--- config.mk ---
export PLATFORM = ihp-sg13g2
export DESIGN_NAME = mux2_rr_arbiter
export DESIGN_NICKNAME = d
export VERILOG_FILES = /design/src/rtl/mux_arb_pkg.sv /design/src/rtl/mux2_rr_arbiter_mux.sv /design/src/rtl/mux2_rr_arbiter.sv
export SDC_FILE = /design/constraint.sdc
export NUM_CORES = 1
export LEC_CHECK = 0
export BUFFER_PORTS_ARGS = -buffer_cell sg13g2_buf_2
export CORE_AREA = 18 18 81 84
export CTS_CLUSTER_SIZE = 4
export DETAILED_ROUTE_END_ITERATION = 10
export DIE_AREA = 0 0 99 102
export SKIP_LAST_GASP = 1
export SLEW_MARGIN = 20
export SYNTH_ARGS = -nofsm -noshare
export SYNTH_HDL_FRONTEND = slang
export SYNTH_SLANG_ARGS = --single-unit
--- constraint.sdc ---
create_clock -name clk -period 1.1 [get_ports clk]
set_input_delay 0.22 -clock clk [delete_from_list [all_inputs] [get_ports clk]]
set_output_delay 0.22 -clock clk [all_outputs]
set_load 0.05 [all_outputs]
--- src/rtl/mux_arb_pkg.sv ---
// Shared types and constants for the round-robin 2:1 mux arbiter.
//   arb_state_t : arbiter FSM state encoding
//   OWNER_A/B   : owner encoding, identical to the mux select (1 = a, 0 = b)
package mux_arb_pkg;

    typedef enum logic [1:0] {
        IDLE  = 2'd0,
        OWN_A = 2'd1,
        OWN_B = 2'd2
    } arb_state_t;

    localparam logic OWNER_A = 1'b1;
    localparam logic OWNER_B = 1'b0;

endpackage

--- src/rtl/mux2_rr_arbiter_mux.sv ---
// Team 2:1 single-bit mux datapath, purely combinational.
//   sel : select, 1 = a, 0 = b
//   a   : leg selected when sel = 1
//   b   : leg selected when sel = 0
//   y   : selected data
module mux2_rr_arbiter_mux (
    input  logic sel,
    input  logic a,
    input  logic b,
    output logic y
);

    assign y = sel ? a : b;

endmodule

--- src/rtl/mux2_rr_arbiter.sv ---
// Round-robin arbiter sharing a 2:1 single-bit mux between requesters A and B.
// One owner at a time, ownership capped at MAX_HOLD cycles while the other side
// waits, and the muxed data registered as a clean out/out_neg pair.
//   clk, rst_n     : clock (rising edge), asynchronous active-low reset
//   req_a, req_b   : level requests
//   a, b           : requester data
//   gnt_a, gnt_b   : registered grants, never both high
//   sel            : registered mux select (1 = a, 0 = b)
//   busy           : either grant active
//   out, out_neg   : registered mux result and its complement
module mux2_rr_arbiter
    import mux_arb_pkg::*;
#(
    parameter int unsigned MAX_HOLD = 4
) (
    input  logic clk,
    input  logic rst_n,
    input  logic req_a,
    input  logic req_b,
    input  logic a,
    input  logic b,
    output logic gnt_a,
    output logic gnt_b,
    output logic sel,
    output logic busy,
    output logic out,
    output logic out_neg
);

    localparam int unsigned CNT_W = $clog2(MAX_HOLD);
    localparam logic [CNT_W-1:0] HOLD_LAST = CNT_W'(MAX_HOLD - 1);

    arb_state_t       state_q, state_d;
    logic [CNT_W-1:0] cnt_q, cnt_d;
    logic             last_owner_q;
    logic             gnt_a_q, gnt_b_q, sel_q;
    logic             out_q, out_neg_q;
    logic             take_a, take_b;
    logic             mux_y;

    // Next-state decision. take_a/take_b flag a fresh grant entry, which
    // clears the hold counter and updates sel and last_owner.
    always_comb begin
        state_d = state_q;
        cnt_d   = cnt_q;
        take_a  = 1'b0;
        take_b  = 1'b0;
        case (state_q)
            IDLE: begin
                if (req_a && req_b) begin
                    // Tie goes to whoever did not own the mux last.
                    if (last_owner_q == OWNER_B) take_a = 1'b1;
                    else                         take_b = 1'b1;
                end else if (req_a) begin
                    take_a = 1'b1;
                end else if (req_b) begin
                    take_b = 1'b1;
                end
            end
            OWN_A: begin
                if (!req_a) begin
                    if (req_b) take_b = 1'b1;
                    else       state_d = IDLE;
                end else if (req_b && cnt_q == HOLD_LAST) begin
                    take_b = 1'b1;
                end else if (cnt_q != HOLD_LAST) begin
                    cnt_d = cnt_q + CNT_W'(1);
                end
            end
            OWN_B: begin
                if (!req_b) begin
                    if (req_a) take_a = 1'b1;
                    else       state_d = IDLE;
                end else if (req_a && cnt_q == HOLD_LAST) begin
                    take_a = 1'b1;
                end else if (cnt_q != HOLD_LAST) begin
                    cnt_d = cnt_q + CNT_W'(1);
                end
            end
            default: state_d = IDLE;
        endcase

        if (take_a) begin
            state_d = OWN_A;
            cnt_d   = '0;
        end else if (take_b) begin
            state_d = OWN_B;
            cnt_d   = '0;
        end
    end

    // Datapath: the mux is fed by the registered select only.
    mux2_rr_arbiter_mux u_mux (
        .sel (sel_q),
        .a   (a),
        .b   (b),
        .y   (mux_y)
    );

    // FSM state and all registered outputs.
    always_ff @(posedge clk or negedge rst_n) begin
        if (!rst_n) begin
            state_q      <= IDLE;
            cnt_q        <= '0;
            last_owner_q <= OWNER_B;
            gnt_a_q      <= 1'b0;
            gnt_b_q      <= 1'b0;
            sel_q        <= 1'b0;
            out_q        <= 1'b0;
            out_neg_q    <= 1'b1;
        end else begin
            state_q <= state_d;
            cnt_q   <= cnt_d;
            gnt_a_q <= (state_d == OWN_A);
            gnt_b_q <= (state_d == OWN_B);
            // sel holds through IDLE; it only moves on a grant entry.
            if (take_a) begin
                sel_q        <= OWNER_A;
                last_owner_q <= OWNER_A;
            end else if (take_b) begin
                sel_q        <= OWNER_B;
                last_owner_q <= OWNER_B;
            end
            out_q     <= mux_y;
            out_neg_q <= ~mux_y;
        end
    end

    assign gnt_a   = gnt_a_q;
    assign gnt_b   = gnt_b_q;
    assign sel     = sel_q;
    assign busy    = gnt_a_q | gnt_b_q;
    assign out     = out_q;
    assign out_neg = out_neg_q;

endmodule

# Word-level counts from Yosys, hierarchy flattened
# Index checks and enable logic that the tools add are counted.
[word_totals]
output_inout_bits = 6
regBits = 9
inputBits = 6
[classes]
reduce_logical = 7
muxes = 31
add_sub_neg = 1
n_bitwise = 2
eq_ne = 10
[op_table]
columns = ["op", "count"]
rows = [
  ["2-to-1 mux 2 bit", 13],
  ["inequality test 4 bit, second input constant", 4],
  ["2-to-1 mux 1 bit", 14],
  ["== test 2 bit, second input constant", 3],
  ["case mux 2 bit (3 select lines)", 1],
  ["AND reduction 5 bit", 1],
  ["== test 2 x 1 -> 1 bit, second input constant", 2],
  ["case mux 1 bit (2 select lines)", 2],
  ["case mux 2 bit (2 select lines)", 1],
  ["nonzero test 4 bit", 1],
  ["logical AND 1 bit", 3],
  ["adder 2 x 1 -> 2 bit, second input constant", 1],
  ["zero test 2 bit", 1],
  ["inequality test 2 bit, second input constant", 1],
  ["nonzero test 2 bit", 1],
  ["inverter 1 bit", 1],
  ["OR 1 bit", 1],
]

# Depth between registers and ports, before layout
# Gate-level depths: netlist of run 1.
[logic_depth]
depth_word = 8
mapped_depth = 5

# Hierarchy
# From an unflattened synthesis of run 1, not the netlist that was laid out.
[unflattened]
hier_cells = 54
area_unflattened_um2 = 812.8
[modules_own_cells]
columns = ["mod", "cells_per_inst", "area_per_inst_um2", "instances", "seq_area_each_um2"]
rows = [
  ["mux2_rr_arbiter", 53, 794.7, 1, 342.9],
  ["mux2_rr_arbiter_mux", 1, 18.1, 1, 0.0],
]

# Worst setup path after synthesis of run 1
# Ideal clock, no wire load.
[synth_path]
kind = "register to register"
start = "register state_q[1]"
end = "register state_q[1]"
arrival_time_ps = 935
required_time_ps = 982
synth_period_minus_slack_ps = 1053
path_stages_with_launch = 6
path_buffers = 0
slack_ps = 47
path_cell_list = "dfrbpq_1 -> nor2_1 -> inv_1 -> nor2_1 -> o21ai_1 -> and3_1"
[synth_via]
elab_chain_len = 5
elab_cells_between_ends = 12
[synth_rtl]
columns = ["item", "line", "source"]
rows = [
  ["start, declared", "mux2_rr_arbiter.sv:33", "arb_state_t state_q, state_d;"],
  ["start signal, assigned", "mux2_rr_arbiter.sv:112", "state_q <= state_d;"],
  ["2-to-1 mux 2 bit (on tied branches)", "mux2_rr_arbiter.sv:72, mux2_rr_arbiter.sv:62", ""],
  ["2-to-1 mux 2 bit (on tied branches)", "mux2_rr_arbiter.sv:71, mux2_rr_arbiter.sv:61", ""],
  ["case mux 2 bit (3 select lines)", "mux2_rr_arbiter.sv:48", "case (state_q)"],
  ["2-to-1 mux 2 bit", "mux2_rr_arbiter.sv:86", "end else if (take_b) begin"],
  ["2-to-1 mux 2 bit (*)", "mux2_rr_arbiter.sv:83", "if (take_a) begin"],
  ["net state_d[1]", "mux2_rr_arbiter.sv:33", ""],
]
# The timed path passes the listed nets; every way through them passes the cells marked *.
# A chain may end at the register's enable or synchronous reset.

==> flow_summary.toml, run 1 <==
[synthesis]
synth.avg_cell_area_um2 = 14.97
synth_simple_gate_area_share_pct = 19.82
synth_comb_area_leader = "compound AO/OA/AOI/OAI gates"
yosysTopAreaCellShare_pct = 44.06
synth_cells = 52
netlist_top_cells_area = "dfrbpq_1 (44%), o21ai_1 (8.2%), a21oi_1 (7.0%)"
ys_seq_area_share_pct = 44.06
synthMuxAreaShare_pct = 4.662
synth-compound-area-share_pct = 23.07
synth.top_cells.by_count = "dfrbpq_1 (7), nor2_1 (7), o21ai_1 (7)"
synth-main-ff-cell = "dfrbpq_1"
yosysTopAreaCell = "dfrbpq_1"
yosysWarnings = 1
syn_area_um2 = 778.4
synth_seq_cells = 7
yosys.cell_types.count = 18
syn-num-nets = 58
synthXorXnorAreaFrac_pct = 0

[clock_tree]
cts_tree = "done"
ctsHtreeMaxLevel = 1
clock-sinks = 7
clk_pin_slew_ns = 0.05
cts_repair_resize_count = 0
insertion_delay_ns = 0.15
cts_root_buf = "buf_2"
clockBufferDepth = 2
cts_hold_buf = 0
cts_buffers = 3
postCtsSetupBuffers = 0

[die]
initial_utilization_pct = 19.41
die_h_um = 102
core_region_area_um2 = 4010
tapCellCount = 0
ios = 12
dieArea_um2 = 10100
die-width_um = 99
rows = 17

[route]
route.metal4.wl_um = 11
routed_wirelength_mm = 1.476
postRouteAntennaNets = 0
highest_layer = "Metal4"
drtPass1Iterations = 4
wl_per_cell_um = 21.39
drc = 0
wl_metal2_um = 705
route.metal3.wl_um = 759
via_per_inst = 5.884
vias = 406
first_iter_violations = 26

[timing]
setup-tns-final_ns = 0
setup_viol = 0
fmax_ghz = 1.066
post-route-min-period_ns = 0.9378
drv_fanout = 0
slew_headroom_pct = 94.11
slew_viol_final = 0
fin_crit_sh_pct = 85.25
rsz0062_at_grt = "false"
max_slew.worst_pin.slew_ns = 0.1478
timing.final.ws_setup_ns = 0.1622
finClkSkew_ns = 0.006350
hold_viol_final = 0

[power]
clockPowerShare_pct = 14.4
power_w = 0.0007959
switching_share_pct = 31.01
p_leak_nw = 194.6
vdd_drop_max_uv = 838.4
cellPowerDensity_nw_per_um2 = 882.7
seqPwrFrac_pct = 56.5
power.net_switching_w = 0.0002468
intPower_w = 0.0005489
p_comb_share_pct = 29.1

[worst_setup_path]
r2r_start = "state_q[0]$_DFF_PN0_"
worstSetupPathType = "flip-flop to output pin"
required_ns = 0.88
r2r_end = "cnt_q[0]$_DFFE_PN0P_"
crit_path_max_fanout = 7
cp-end-kind = "output pin"
worstRegToRegCells = 5
crit_path_start_kind = "flip-flop"
r2r_slack_ns = 0.19
cp_data_arrival_time_ns = 0.72
critical_path.startpoint = "state_q[1]$_DFF_PN0_"

[final_layout]
finalNetCount = 76
regArea_um2 = 342.9
multi_input_area_um2 = 370.1
design_area_um2 = 901.8
syn2layout_area_growth_pct = 15.85
diodes = 0
n_fill_cell = 297
layout-drive-gt1-share_pct = 21.74

[place]
hpwlAfterDp_mm = 1.205
gp_congestion = 0.4516
placed_area_um2 = 869.1
pre_cts_ws_ns = 0.2272
port_buffers = 11

[global_route]
antenna_found_initial = 0
grt_usage_pct = 2.201
grt_max_degree = 9
grt_pass1_vias = 429
grt_pass1_wl_mm = 2.484
grt_overflow = 0

[outcome]
outcome = "completed"

[min_path]
min_path_cells = 2
min_to = "sel$_DFFE_PN0P_"
holdCritStartpoint = "req_b"
hp-class = "primary input to flip-flop"

[job]
cap_viol_max_count = 0
==> kinds of logic (layout without fill, tap and decap cells) <==
group                  count (synthesis)  after routing
AO/OA/AOI/OAI                         18             18
AND/OR/NAND/NOR                       18             18
flip-flops                             7              7
buffers and inverters                  7             24
multiplexers                           2              2
==> stage by stage <==
| step | hold WS [ns] | instances | utilization (%) |
|---|---|---|---|
| 3_5_place_dp | 0.3447 | 65 | 21.67 |
| 4_1_cts | 0.2605 | 69 | 22.49 |
| 3_3_place_gp | 0.3469 | 65 | 21.67 |
| 5_1_grt | 0.2642 | 69 | 22.49 |
| 2_1_floorplan | 0.3012 | 52 | - |
| 6_report | 0.2578 | 69 | 22.49 |
==> layout make-up <==
class                      instances  area share (%)
multi-input combinational         38           41.05
sequential                         7           38.03
timing repair buffer              15           14.29
clock buffer                       3           3.018
inverter                           5           3.018
clock inverter                     1          0.6036
==> power groups by stage <==
stage	clock network [W]	registers, W	logic, W
after floorplan	0	0.000491	0.000132
after global placement	0	0.000454	0.000230
after detailed placement	0	0.000453	0.000232
after CTS	0.000117	0.000449	0.000233
after global routing	0.000131	0.000456	0.000254
final	0.000115	0.000449	0.000232
==> registers in the layout, summed over array words and instances (netlist names) <==
name / cells
cnt_q: 2
out: 1
out_neg: 1
sel: 1
state_q: 2
==> worst max path at each step <==
stage                      endpoint  slack (ns)  depth (start not counted)
2_1_floorplan  state_q[1]$_DFF_PN0_        0.05                          5
3_3_place_gp   cnt_q[0]$_DFFE_PN0P_        0.23                          5
3_5_place_dp   cnt_q[0]$_DFFE_PN0P_        0.23                          5
4_1_cts                        busy        0.17                          3
5_1_grt                        busy        0.09                          3
6_report                       busy        0.16                          3
==> worst max-delay path, cell delays in order (launching register included) <==
cell and delay, ns:
dfrbpq_1 0.25, nor2_1 0.11, inv_1 0.06, buf_2 0.14
==> layer usage <==
| metal | vias up | GRT usage (%) |
|---|---|---|
| Metal3 | 6 | 3.939 |
| Metal1 | 220 | - |
| Metal2 | 180 | 4.937 |
| Metal5 | - | 0 |
| Metal4 | 0 | 0 |
==> placed cells by master (no fill, tap or decap) <==
| cell | count |
|---|---|
| buf_1 | 4 |
| a221oi_1 | 1 |
| nor2_1 | 7 |
| nor4_1 | 1 |
| nand2_1 | 4 |
| mux2_1 | 2 |
| o21ai_1 | 7 |
| nand2_2 | 1 |
| inv_1 | 6 |
| dfrbpq_1 | 7 |
| buf_2 | 14 |
| a22oi_1 | 2 |
| and2_1 | 1 |
| a21oi_1 | 6 |
| and3_1 | 1 |
| nand3b_1 | 1 |
| nand2b_1 | 2 |
| a21o_1 | 2 |
(Power assumes the default switching activity.)
==> run 2, diff against run 1 <==
Settings changed: CORE_AREA 18 18 81 84 to 20 20 83 86, DIE_AREA 0 0 99 102 to 0 0 103 106, SLEW_MARGIN 20 to default.
Clock period 1.1 ns to 0.9 ns, I/O delays scaled along.
==> flow_summary.toml, run 2 (synthesis results as in run 1) <==
[outcome]
outcome = "completed"

[timing]
slew_headroom_pct = 94.12
rsz0062_at_grt = "false"
max_slew.worst_pin.slew_ns = 0.1474
fmax_ghz = 1.177
setup_viol = 0
fin_crit_sh_pct = 94.44
fin_worst_hold_slack_ns = 0.2352
drv_fanout = 0
hold_viol_final = 0
timing.final.ws_setup_ns = 0.05003
post-route-min-period_ns = 0.8500
slew_viol_final = 0
setup-tns-final_ns = 0
finClkSkew_ns = 0.001568

[die]
initial_utilization_pct = 20.63
rows = 16
die-width_um = 103
tapCellCount = 0
core_region_area_um2 = 3774
dieArea_um2 = 10920
ios = 12
die_h_um = 106

[worst_setup_path]
crit_family = "buffers and inverters"
required_ns = 0.72
critPathBufInv = 3
worstSetupPathType = "flip-flop to output pin"
worstRegToRegCells = 4
slowest_stage = "dfrbpq_2"
cp_data_arrival_time_ns = 0.67
crit_path_max_fanout = 7
crit_cells = 4
cp-end-kind = "output pin"
cp_cell_sequence = "buf_2, nor2_2, inv_2, buf_4"
crit_path_start_kind = "flip-flop"
max_stage_delay_ns = 0.21

[clock_tree]
cts_buffers = 3
cts_root_buf = "buf_2"
cts_tree = "done"
clock-sinks = 7
insertion_delay_ns = 0.15
ctsHtreeMaxLevel = 1
clockBufferDepth = 2
clk_pin_slew_ns = 0.04

[route]
via_per_inst = 5.726
first_iter_violations = 33
drtPass1Iterations = 3
routed_wirelength_mm = 1.619
vias = 418
drc = 0
postRouteAntennaNets = 0
wl_per_cell_um = 22.18

[place]
pre_cts_ws_ns = 0.1031
gp_congestion = 0.5363
port_buffers = 11
hpwlAfterDp_mm = 1.309

[global_route]
antenna_found_initial = 0
grt_max_degree = 9
grt_pass1_wl_mm = 2.671
grt_pass1_vias = 420
grt_overflow = 0
grt_usage_pct = 2.206

[final_layout]
mostFrequentLayoutCells = "buf_2 (14), o21ai_1 (7), buf_1 (7)"
finalNetCount = 80
mostFrequentLayoutCell = "buf_2"
diodes = 0
layout-drive-gt1-share_pct = 27.40
top_regs = "cnt_q x2, state_q x2"
syn2layout_area_growth_pct = 21.68

[job]
cap_viol_max_count = 0

[power]
vdd_drop_max_uv = 1122
clockPowerShare_pct = 13.8
intPower_w = 0.0006900
switching_share_pct = 30.67
seqPwrFrac_pct = 54.8
p_leak_nw = 178.1
power.net_switching_w = 0.0003053
p_comb_share_pct = 31.4
cellPowerDensity_nw_per_um2 = 1051

[min_path]
hp-class = "primary input to flip-flop"
min_path_cells = 2
==> run 2: what timing repair did <==
action                     4_1_cts  5_1_grt
resized for setup                2        1
setup endpoints to repair        1        1
hold endpoints to repair         0        0
setup buffers                    0        3
hold buffers                     0        0
==> run 2: path summary, 6_finish.rpt <==
path / from / slack (ns) / to
hold reg to reg: state_q[1]$_DFF_PN0_ / 0.33 / state_q[0]$_DFF_PN0_
hold / removal: a / 0.24 / out$_DFF_PN0_
max in group asynchronous: rst_n / 0.61 / cnt_q[0]$_DFFE_PN0P_
setup / recovery: state_q[0]$_DFF_PN0_ / 0.05 / busy
min in group asynchronous: rst_n / 0.27 / state_q[1]$_DFF_PN0_
setup reg to reg: cnt_q[1]$_DFFE_PN0P_ / 0.09 / sel$_DFFE_PN0P_
==> run 2: metrics by stage <==
| stage | total power (W) | area (um2) | std cells | util [%] |
|---|---|---|---|---|
| 2_1_floorplan | 0.0007657 | 783.8 | 52 | - |
| 3_5_place_dp | 0.0008502 | 881.8 | 66 | 23.37 |
| 6_report | 0.0009955 | 947.1 | 73 | 25.10 |
| 3_3_place_gp | 0.0008429 | 881.8 | 66 | 23.37 |
| 5_1_grt | 0.001051 | 947.1 | 73 | 25.10 |
| 4_1_cts | 0.0009945 | 923.5 | 70 | 24.47 |
==> run 2: final cells by class <==
class,count,area (um2)
inverters,5,29.03
repair buffers,19,165.1
clock buffers,3,27.22
fillers,275,2827
flip-flops and latches,7,346.6
clock inverters,1,5.443
multi-input cells,38,373.8
==> run 2: worst reg2reg max path: cells and delay by family, from the launching register on <==
| kind | cells | stage delay (ns) |
|---|---|---|
| flip-flops | 1 | 0.22 |
| AO/OA/AOI/OAI | 2 | 0.27 |
| AND/OR/NAND/NOR | 2 | 0.17 |
==> run 2: per-layer routing <==
metal / vias to the layer above / global-route usage [%] / wire length (um)
Metal5: - / 0 / 0
Metal1: 225 / - / -
Metal3: 2 / 3.390 / 796
Metal2: 191 / 5.793 / 822
Metal4: 0 / 0 / 0
==> run 2: power by group through the flow <==
| stage | logic [W] | clock network, W | registers, W |
|---|---|---|---|
| 6_report | 0.000312 | 0.000137 | 0.000546 |
| 2_1_floorplan | 0.000162 | 0 | 0.000604 |
| 5_1_grt | 0.000339 | 0.000155 | 0.000557 |
| 4_1_cts | 0.000304 | 0.000143 | 0.000548 |
| 3_5_place_dp | 0.000297 | 0 | 0.000553 |
| 3_3_place_gp | 0.000293 | 0 | 0.000550 |
==> run 3, diff against run 2 <==
Clock period 0.9 ns to 0.8 ns, I/O delays scaled along.
==> flow_summary.toml, run 3 (synthesis results as in run 1) <==
[outcome]
outcome = "complete, but fails checks"
violations = "setup timing"

[worst_setup_path]
cp_cell_sequence = "buf_8, nor2_2, buf_2, a22oi_1, o21ai_1, a21oi_1"
crit_family = "compound AO/OA/AOI/OAI gates"
slowest_stage = "dfrbpq_2"
critPathBufInv = 2
worstRegToRegCells = 6
max_stage_delay_ns = 0.21
cp-end-kind = "flip-flop"
r2r_slack_ns = -0.04
cp_data_arrival_time_ns = 0.87
r2r_end = "state_q[0]$_DFF_PN0_"
crit_path_max_fanout = 3
r2r_start = "state_q[0]$_DFF_PN0_"
required_ns = 0.83
crit_path_start_kind = "flip-flop"
worstSetupPathType = "flip-flop to flip-flop"

[min_path]
holdCritStartpoint = "req_b"
min_to = "sel$_DFFE_PN0P_"
min_path_cells = 2
hp-class = "primary input to flip-flop"

[die]
tapCellCount = 0
initial_utilization_pct = 20.63
core_region_area_um2 = 3774
rows = 16
dieArea_um2 = 10920
die-width_um = 103
ios = 12
die_h_um = 106

[route]
route.metal3.wl_um = 852
postRouteAntennaNets = 0
via_per_inst = 5.741
vias = 465
routed_wirelength_mm = 1.834
wl_per_cell_um = 22.64
route.metal4.wl_um = 39
highest_layer = "Metal4"
drc = 0
drtPass1Iterations = 3
first_iter_violations = 35
wl_metal2_um = 942

[final_layout]
layout-drive-gt1-share_pct = 34.57
diodes = 0
finalNetCount = 88
design_area_um2 = 1130
top_regs = "cnt_q x2, state_q x2"
mostFrequentLayoutCells = "buf_2 (13), buf_1 (11), o21ai_1 (7)"
mostFrequentLayoutCell = "buf_2"
syn2layout_area_growth_pct = 45.22

[global_route]
grt_usage_pct = 2.322
grt_max_degree = 9
antenna_found_initial = 0
grt_pass1_vias = 478
grt_overflow = 0
grt_pass1_wl_mm = 2.844

[place]
port_buffers = 11
hpwlAfterDp_mm = 1.292
gp_congestion = 0.5307
placed_area_um2 = 919.9
pre_cts_ws_ns = 0.01956

[timing]
slew_headroom_pct = 94.77
setup_viol = 3
fin_crit_sh_pct = 105.0
rsz0062_at_grt = "true"
slew_viol_final = 0
max_slew.worst_pin.slew_ns = 0.1311
post-route-min-period_ns = 0.8402
drv_fanout = 0
fmax_ghz = 1.190
hold_viol_final = 0
finClkSkew_ns = 0.003951
timing.final.ws_setup_ns = -0.04022

[clock_tree]
insertion_delay_ns = 0.15
cts_tree = "done"
clockBufferDepth = 2
clk_pin_slew_ns = 0.05
clock-sinks = 7
ctsHtreeMaxLevel = 1
cts_buffers = 3
cts_root_buf = "buf_2"
cts_hold_buf = 0

[power]
vdd_drop_max_uv = 4933
p_leak_nw = 172.0
cellPowerDensity_nw_per_um2 = 1114

[job]
cap_viol_max_count = 0
==> run 3: through the flow <==
step           hold WS [ns]  std cells  setup TNS [ns]  total power, W  util, %
6_report             0.2136         81        -0.07555        0.001260    29.95
5_1_grt              0.2130         81         -0.3391        0.001326    29.95
4_1_cts              0.2054         78        -0.01402        0.001191    27.45
3_5_place_dp         0.3142         69               0       0.0009778    24.38
3_3_place_gp         0.3206         69               0       0.0009732    24.38
2_1_floorplan        0.2416         52       -0.004324       0.0008699        -
==> run 3: area by class of cell <==
type / count / area [um2]
clock buffer: 3 / 27.22
clock inverter: 1 / 5.443
fill: 260 / 2644
inverter: 5 / 32.66
multi-input combinational: 38 / 390.1
sequential: 7 / 350.2
timing repair buffer: 27 / 324.8
==> run 3: timing repair <==
item / 4_1_cts / 5_1_grt
resized for setup: 5 / 9
setup endpoints to repair: 2 / 7
setup buffers: 5 / 3
pin swaps: 1 / 7
==> run 3: routing by layer <==
layer / GRT usage [%] / up-vias
Metal1: - / 243
Metal2: 5.517 / 213
Metal3: 3.983 / 9
Metal4: 0 / 0
Metal5: 0 / -
==> run 3: worst max path at each step <==
stage / start / endpoint / slack, ns / depth (start not counted)
finish: state_q[0]$_DFF_PN0_ / state_q[0]$_DFF_PN0_ / -0.04 / 6
detailed placement: req_a / cnt_q[0]$_DFFE_PN0P_ / 0.02 / 5
global route: state_q[0]$_DFF_PN0_ / state_q[0]$_DFF_PN0_ / -0.09 / 6
global placement: state_q[0]$_DFF_PN0_ / state_q[1]$_DFF_PN0_ / 0.04 / 6
floorplan: state_q[0]$_DFF_PN0_ / cnt_q[0]$_DFFE_PN0P_ / -0.004 / 5
CTS: state_q[0]$_DFF_PN0_ / busy / -0.01 / 4
==> run 3: power by group <==
group | switching (W) | internal, W
clock | 0.0000776 | 0.0000777
sequential | 0.0000441 | 0.000571
combinational | 0.000263 | 0.000226
total | 0.000384 | 0.000875
